--- src/rtl/ps2_pkg.sv ---
// rtl/ps2_pkg.sv - shared types and scan-code constants for the PS/2 keyboard peripheral
package ps2_pkg;

    typedef enum logic [1:0] {
        ST_IDLE   = 2'd0,
        ST_DATA   = 2'd1,
        ST_PARITY = 2'd2,
        ST_STOP   = 2'd3
    } rx_state_t;

    localparam logic [7:0] SC_BREAK  = 8'hF0;
    localparam logic [7:0] SC_EXT    = 8'hE0;
    localparam logic [7:0] SC_LSHIFT = 8'h12;
    localparam logic [7:0] SC_RSHIFT = 8'h59;
    localparam logic [7:0] SC_CTRL   = 8'h14;

endpackage

--- src/rtl/ps2_rx.sv ---
// rtl/ps2_rx.sv - PS/2 pin conditioning, frame receiver and inter-bit watchdog
module ps2_rx
    import ps2_pkg::*;
#(
    parameter int TIMEOUT_CYCLES = 50000
) (
    input  logic       i_clk,
    input  logic       i_resetn,
    input  logic       i_ps2_clk,
    input  logic       i_ps2_dat,
    output logic       o_code_valid,
    output logic [7:0] o_code,
    output logic       o_frame_err
);

    localparam int WD_W = $clog2(TIMEOUT_CYCLES + 1);
    localparam logic [WD_W-1:0] WD_LAST = WD_W'(TIMEOUT_CYCLES - 1);

    logic            r_clk_s1, r_clk_s2, r_clk_prev;
    logic            r_dat_s1, r_dat_s2;
    logic            r_fall, r_dat_q;
    rx_state_t       r_state;
    logic [2:0]      r_bit_cnt;
    logic [7:0]      r_shift;
    logic            r_parity;
    logic [WD_W-1:0] r_wd;

    // The fall is registered together with the data sample so both line up.
    always_ff @(posedge i_clk) begin
        if (!i_resetn) begin
            r_clk_s1   <= 1'b1;
            r_clk_s2   <= 1'b1;
            r_clk_prev <= 1'b1;
            r_dat_s1   <= 1'b1;
            r_dat_s2   <= 1'b1;
            r_fall     <= 1'b0;
            r_dat_q    <= 1'b1;
        end else begin
            r_clk_s1   <= i_ps2_clk;
            r_clk_s2   <= r_clk_s1;
            r_clk_prev <= r_clk_s2;
            r_dat_s1   <= i_ps2_dat;
            r_dat_s2   <= r_dat_s1;
            r_fall     <= r_clk_prev & ~r_clk_s2;
            r_dat_q    <= r_dat_s2;
        end
    end

    always_ff @(posedge i_clk) begin
        if (!i_resetn) begin
            r_state      <= ST_IDLE;
            r_bit_cnt    <= 3'd0;
            r_shift      <= 8'h00;
            r_parity     <= 1'b0;
            r_wd         <= '0;
            o_code_valid <= 1'b0;
            o_frame_err  <= 1'b0;
        end else begin
            o_code_valid <= 1'b0;
            o_frame_err  <= 1'b0;
            if (r_fall) begin
                r_wd <= '0;
                case (r_state)
                    ST_IDLE: begin
                        if (!r_dat_q) begin
                            r_state   <= ST_DATA;
                            r_bit_cnt <= 3'd0;
                        end
                    end
                    ST_DATA: begin
                        r_shift   <= {r_dat_q, r_shift[7:1]};
                        r_bit_cnt <= r_bit_cnt + 3'd1;
                        if (r_bit_cnt == 3'd7) begin
                            r_state <= ST_PARITY;
                        end
                    end
                    ST_PARITY: begin
                        r_parity <= r_dat_q;
                        r_state  <= ST_STOP;
                    end
                    ST_STOP: begin
                        if (r_dat_q && (^{r_parity, r_shift})) begin
                            o_code_valid <= 1'b1;
                        end else begin
                            o_frame_err <= 1'b1;
                        end
                        r_state <= ST_IDLE;
                    end
                    default: r_state <= ST_IDLE;
                endcase
            end else if (r_state != ST_IDLE) begin
                // A stalled keyboard must not leave a half-received byte pending forever.
                if (r_wd == WD_LAST) begin
                    r_state     <= ST_IDLE;
                    r_wd        <= '0;
                    o_frame_err <= 1'b1;
                end else begin
                    r_wd <= r_wd + 1'b1;
                end
            end
        end
    end

    assign o_code = r_shift;

endmodule

--- src/rtl/ps2_keyboard.sv ---
// rtl/ps2_keyboard.sv - scan-code decode, ASCII translation and Apple-II-style keyboard latch
module ps2_keyboard
    import ps2_pkg::*;
#(
    parameter logic [15:0] KBD_ADR        = 16'hC000,
    parameter logic [15:0] STROBE_ADR     = 16'hC010,
    parameter int          TIMEOUT_CYCLES = 50000
) (
    input  logic        CLOCK_50,
    input  logic        res,
    input  logic        ps2_clk,
    input  logic        ps2_dat,
    input  logic        phi,
    input  logic [15:0] adr,
    input  logic        rw,
    output logic [7:0]  dbo,
    output logic        sel,
    output logic        frame_err
);

    // Returns {hit, ascii}; hit = 0 for codes with no printable mapping.
    function automatic logic [7:0] translate(input logic [7:0] code, input logic shift,
                                             input logic ctrl);
        logic [6:0] a;
        logic       letter;
        a = 7'h00;
        case (code)
            8'h1C: a = 7'h41; 8'h32: a = 7'h42; 8'h21: a = 7'h43; 8'h23: a = 7'h44;
            8'h24: a = 7'h45; 8'h2B: a = 7'h46; 8'h34: a = 7'h47; 8'h33: a = 7'h48;
            8'h43: a = 7'h49; 8'h3B: a = 7'h4A; 8'h42: a = 7'h4B; 8'h4B: a = 7'h4C;
            8'h3A: a = 7'h4D; 8'h31: a = 7'h4E; 8'h44: a = 7'h4F; 8'h4D: a = 7'h50;
            8'h15: a = 7'h51; 8'h2D: a = 7'h52; 8'h1B: a = 7'h53; 8'h2C: a = 7'h54;
            8'h3C: a = 7'h55; 8'h2A: a = 7'h56; 8'h1D: a = 7'h57; 8'h22: a = 7'h58;
            8'h35: a = 7'h59; 8'h1A: a = 7'h5A;
            default: a = 7'h00;
        endcase
        letter = (a != 7'h00);
        if (!letter) begin
            case (code)
                8'h16: a = shift ? 7'h21 : 7'h31;
                8'h1E: a = shift ? 7'h40 : 7'h32;
                8'h26: a = shift ? 7'h23 : 7'h33;
                8'h25: a = shift ? 7'h24 : 7'h34;
                8'h2E: a = shift ? 7'h25 : 7'h35;
                8'h36: a = shift ? 7'h5E : 7'h36;
                8'h3D: a = shift ? 7'h26 : 7'h37;
                8'h3E: a = shift ? 7'h2A : 7'h38;
                8'h46: a = shift ? 7'h28 : 7'h39;
                8'h45: a = shift ? 7'h29 : 7'h30;
                8'h0E: a = shift ? 7'h7E : 7'h60;
                8'h4E: a = shift ? 7'h5F : 7'h2D;
                8'h55: a = shift ? 7'h2B : 7'h3D;
                8'h54: a = shift ? 7'h7B : 7'h5B;
                8'h5B: a = shift ? 7'h7D : 7'h5D;
                8'h5D: a = shift ? 7'h7C : 7'h5C;
                8'h4C: a = shift ? 7'h3A : 7'h3B;
                8'h52: a = shift ? 7'h22 : 7'h27;
                8'h41: a = shift ? 7'h3C : 7'h2C;
                8'h49: a = shift ? 7'h3E : 7'h2E;
                8'h4A: a = shift ? 7'h3F : 7'h2F;
                8'h29: a = 7'h20;
                8'h5A: a = 7'h0D;
                8'h66: a = 7'h08;
                8'h76: a = 7'h1B;
                default: a = 7'h00;
            endcase
        end
        if (ctrl && letter) begin
            a = a & 7'h1F;
        end
        return {(letter || a != 7'h00), a};
    endfunction

    logic       w_code_valid;
    logic [7:0] w_code;
    logic [7:0] w_xlat;
    logic       w_is_mod;
    logic       w_key;
    logic       w_strobe;

    logic       r_brk, r_ext;
    logic       r_lshift, r_rshift, r_ctrl;
    logic [7:0] r_latch;

    ps2_rx #(
        .TIMEOUT_CYCLES(TIMEOUT_CYCLES)
    ) u_rx (
        .i_clk       (CLOCK_50),
        .i_resetn    (res),
        .i_ps2_clk   (ps2_clk),
        .i_ps2_dat   (ps2_dat),
        .o_code_valid(w_code_valid),
        .o_code      (w_code),
        .o_frame_err (frame_err)
    );

    assign w_xlat   = translate(w_code, r_lshift | r_rshift, r_ctrl);
    assign w_is_mod = (w_code == SC_LSHIFT) || (w_code == SC_RSHIFT) || (w_code == SC_CTRL);
    assign w_key    = w_code_valid && !r_brk && !r_ext && !w_is_mod && w_xlat[7]
                      && (w_code != SC_BREAK) && (w_code != SC_EXT);
    assign w_strobe = phi && (adr == STROBE_ADR);

    always_ff @(posedge CLOCK_50) begin
        if (!res) begin
            r_brk    <= 1'b0;
            r_ext    <= 1'b0;
            r_lshift <= 1'b0;
            r_rshift <= 1'b0;
            r_ctrl   <= 1'b0;
        end else if (w_code_valid) begin
            if (w_code == SC_BREAK) begin
                r_brk <= 1'b1;
            end else if (w_code == SC_EXT) begin
                r_ext <= 1'b1;
            end else begin
                r_brk <= 1'b0;
                r_ext <= 1'b0;
                if (w_code == SC_LSHIFT) r_lshift <= !r_brk;
                if (w_code == SC_RSHIFT) r_rshift <= !r_brk;
                if (w_code == SC_CTRL)   r_ctrl   <= !r_brk;
            end
        end
    end

    // A fresh key outranks a strobe clear landing on the same edge.
    always_ff @(posedge CLOCK_50) begin
        if (!res) begin
            r_latch <= 8'h00;
        end else if (w_key) begin
            r_latch <= {1'b1, w_xlat[6:0]};
        end else if (w_strobe) begin
            r_latch[7] <= 1'b0;
        end
    end

    assign sel = rw && ((adr == KBD_ADR) || (adr == STROBE_ADR));
    assign dbo = sel ? r_latch : 8'h00;

endmodule

--- config.mk ---
export PLATFORM = asap7
export DESIGN_NAME = ps2_keyboard
export DESIGN_NICKNAME = d
export VERILOG_FILES = /design/src/rtl/ps2_pkg.sv /design/src/rtl/ps2_rx.sv /design/src/rtl/ps2_keyboard.sv
export SDC_FILE = /design/constraint.sdc
export NUM_CORES = 1
export LEC_CHECK = 0
export BUFFER_PORTS_ARGS = -buffer_cell BUFx3_ASAP7_75t_R
export CORE_MARGIN = 2
export CORE_UTILIZATION = 40
export CORNER = WC
export DETAILED_ROUTE_END_ITERATION = 10
export GPL_ROUTABILITY_DRIVEN = 0
export PLACE_DENSITY = 0.57
export SYNTH_ARGS = -nofsm -noshare
export SYNTH_HDL_FRONTEND = slang
export SYNTH_SLANG_ARGS = --single-unit
--- constraint.sdc ---
# times in ps, capacitances in fF
create_clock -name CLOCK_50 -period 1780 [get_ports CLOCK_50]
set_clock_uncertainty 15 [all_clocks]
set_input_delay 178 -clock CLOCK_50 [delete_from_list [all_inputs] [get_ports CLOCK_50]]
set_output_delay 178 -clock CLOCK_50 [all_outputs]
set_load 0.5 [all_outputs]
==> flow_metrics.env <==
export IMPL_post_synth_and_or_nand_nor_area_fraction=0.326
export IMPL_combinational_family_with_the_most_area_after_synthesis="simple AND/OR/NAND/NOR gates"
export IMPL_irDropWorstVdd_v=0.000423
export IMPL_yosysWarnings=1
export IMPL_mappedNetlistArea_um2=58.1
export IMPL_clockBufferDepth=2
export IMPL_overflow=0
export IMPL_cp_common_cell="INVx1_ASAP7_75t_R"
export IMPL_worst_slew_pin_slew_ps=264
export IMPL_drt_initial_drc_count=159
export IMPL_path_clk_slew_ps=31
export IMPL_crit_slowest_cell="INVx1_ASAP7_75t_R"
export IMPL_cpLargestDelayFamily="buffers and inverters"
export IMPL_clockPowerShare=0.436
export IMPL_antenna_diode_count=0
export IMPL_timing_reg2reg_setup_slack_ps=1016
export IMPL_worstReg2RegStart="u_rx.r_fall"
export IMPL_ios=32
export IMPL_cts_hold_buffers=0
export IMPL_drt_pass1_iter_count=4
export IMPL_synthesis_instances=485
export IMPL_fin_crit_ps=786
export IMPL_final_hold_viol_count=0
export IMPL_synth_adder_area_share=0
export IMPL_power_per_standard_cell_area_mw_per_mm2=988
export IMPL_ys_top_cells_by_area="DFFHQNx1_ASAP7_75t_R 29%, AND3x1_ASAP7_75t_R 5.7%, AO21x1_ASAP7_75t_R 5.3%"
export IMPL_first_global_vias=3976
export IMPL_hold_path_endpoint="u_rx.r_dat_s2"
export IMPL_power_internal_uw=47.9
export IMPL_xor_xnor_portion_of_the_synthesized_cell_area=0.0441
export IMPL_worstPathBufferInverterCount=3
export IMPL_hold_path_class="reg2reg"
export IMPL_maxSlewHeadroom=0.176
export IMPL_detail_route_wirelength_mm=1.21
export IMPL_final_setup_viol_count=0
export IMPL_die_x_um=16.1
export IMPL_final_layout_size_suffix_gt1_frac=0.279
export IMPL_layout_filler_cells=730
export IMPL_cell_chain_of_the_critical_path="BUFx3 -> INVx1 -> AO21x1 -> INVx1 -> XNOR2x2 -> AO22x1 -> AND2x2 -> OR4x1 -> AO32x1"
export IMPL_drt_vias_per_instance=7.60
export IMPL_fmax_mhz=1270
export IMPL_cts_buffers_inserted=9
export IMPL_avgRoutedWirePerCell_um=2.08
export IMPL_netlist_cell_types=35
export IMPL_clock_sinks=58
export IMPL_p_switching_uw=12.9
export IMPL_power_static_leakage_nw=870
export IMPL_synth_top_cells_by_count="58 x DFFHQNx1_ASAP7_75t_R, 39 x INVx1_ASAP7_75t_R, 38 x AND3x1_ASAP7_75t_R"
export IMPL_most_common_cell_in_the_netlist="DFFHQNx1_ASAP7_75t_R"
export IMPL_synth_top_area_frac=0.291
export IMPL_whs_path_depth=1
export IMPL_pin_count_of_the_biggest_net_entering_global_routing=34
export IMPL_synth_flop_cell="DFFHQNx1_ASAP7_75t_R"
export IMPL_fp_dieArea_um2=258
export IMPL_critical_path_at_ps=852
export IMPL_critPathMaxStageDelay_ps=138
export IMPL_seqPwrFrac=0.511
export IMPL_finish_net_count=512
export IMPL_p_comb_frac=0.053
export IMPL_detailed_place_area_um2=60.5
export IMPL_start_util=0.408
export IMPL_detailedPlacementHpwl_um=898
export IMPL_worst_skew_pair_later_pin_latency_ps=89
export IMPL_grt_pass1_wl_mm=1.95
export IMPL_post_route_period_util=0.441
export IMPL_route_detailed_drc=0
export IMPL_post_cts_resized=0
export IMPL_grt_total_usage=0.0564
export IMPL_rsz0062_at_grt="no"
export IMPL_design_power_total_uw=61.7
export IMPL_design_core_area_um2=142
export IMPL_netSwitchingFraction=0.209
export IMPL_startpoint_type="input pin"
export IMPL_critPathCaptureType="flip-flop"
export IMPL_clock_root_buffer_master="BUFx4_ASAP7_75t_R"
export IMPL_cp_max_fo=33
export IMPL_synth_yosys_seq_area_share=0.291
export IMPL_async_flop_share=0
export IMPL_post_cts_repair_setup_buffers=0
export IMPL_drv_cap=0
export IMPL_areaGrowthSynthToFinish_pct=7.47
export IMPL_dr_total_vias=4432
export IMPL_reg2reg_depth=9
export IMPL_die_h_um=16.1
export IMPL_synth_compound_area_frac=0.256
export IMPL_hold_startpoint="u_rx.r_dat_s1"
export IMPL_yosysTopAreaCell="DFFHQNx1_ASAP7_75t_R"
export IMPL_htree_num_levels=3
export IMPL_cts_tree="built"
export IMPL_area_occupied_by_multi_input_gates_um2=36.4
export IMPL_crit_type="in2reg"
export IMPL_core_rowCount=44
export IMPL_synthesis_nets=507
export IMPL_run_status="complete, no violations"
export IMPL_fin_tns_setup_ps=0
export IMPL_drtAntennaViolNets=0
export IMPL_postSynthAreaPerCell_um2=0.120
export IMPL_synth_seq_cells=58
export IMPL_numPortBuffers=31
export IMPL_timing_final_max_slew_violations=0
export IMPL_worst_endpoint_required_ps=1847
export IMPL_finish_instance_area_um2=62.5
export IMPL_final_seq_area_um2=16.9
[through the flow]
stage	instances	hold slack (ps)	worst slack, ps	util
global route	583	56.9	969	0.439
global placement	567	55.1	918	0.425
finish	583	54.3	994	0.439
CTS	583	55.2	1003	0.439
detailed placement	567	54.2	909	0.425
floorplan	485	52.4	1149	-
[worst reg2reg max path: stages (launching register included)]
cell	delay (ps)
DFFHQNx1_ASAP7_75t_R	152
NOR2x1_ASAP7_75t_R	109
NAND2x1_ASAP7_75t_R	79
OA21x2_ASAP7_75t_R	64
NAND2x1_ASAP7_75t_R	40
INVx1_ASAP7_75t_R	84
XNOR2x2_ASAP7_75t_R	76
AO32x1_ASAP7_75t_R	44
AO221x1_ASAP7_75t_R	49
AO221x1_ASAP7_75t_R	45
[worst max path at each step]
stage / startpoint / to / slack, ps / cells after the start
2_1_floorplan: u_rx.r_state[1] / u_rx.r_wd[15] / 1149 / 10
3_3_place_gp: res / flip-flop / 918 / 9
3_5_place_dp: res / flip-flop / 909 / 9
4_1_cts: res / flip-flop / 1003 / 9
5_1_grt: res / flip-flop / 969 / 9
6_report: res / flip-flop / 994 / 9
[power groups by stage]
stage	Combinational [mW]	Clock, mW	Sequential [mW]
global placement	0.00324	0	0.0327
finish	0.00324	0.0269	0.0316
CTS	0.00326	0.0273	0.0316
detailed placement	0.00326	0	0.0327
floorplan	0.00239	0	0.0326
global route	0.00339	0.0283	0.0316
[layout by cell type (no fill, tap or decap), drive strengths merged]
cell    netlist  routed
DFFHQN       58      58
BUF          38      46
INV          41      43
AND3         39      39
AO21         35      35
NAND2        29      29
OA21         28      28
NOR2         24      24
AND2         24      24
AO32         22      22
OR4          21      21
OR3          21      21
AND4         19      19
XNOR2        10      10
OAI21        10      10
OA211         8       8
OR5           8       8
AO22          6       6
AOI21         6       6
XOR2          6       6
AO221         5       5
NAND3         5       5
OR2           5       5
OA22          3       3
AND5          3       3
OA31          3       3
AOI22         3       3
AOI211        3       3
NOR3          2       2
[logic make-up (layout without fill, tap and decap cells)]
family	Yosys count	in the layout
xor gates and xnor gates	16	16
DFF	58	58
buffers and inverters	79	89
and+or+nand+nor	200	200
AOI/OAI and AO/OA	132	132
[metal layers]
layer  wire [µm]  GRT usage  vias up
M4           103     0.0162       14
M1             -          -     1781
M6             0          0        0
M2           511      0.135     2349
M5            11     0.0105        0
M7             0          0        -
M3           587      0.110      288
[area by class of cell]
class,instances,area share
Inverter,41,0.0292
Timing Repair Buffer,32,0.0446
Multi-Input combinational cell,348,0.583
Clock buffer,14,0.0296
Tap cell,88,0.0411
Sequential cell,58,0.271
Clock inverter,2,0.00233
Note: power is estimated with default switching activity, not from simulation.
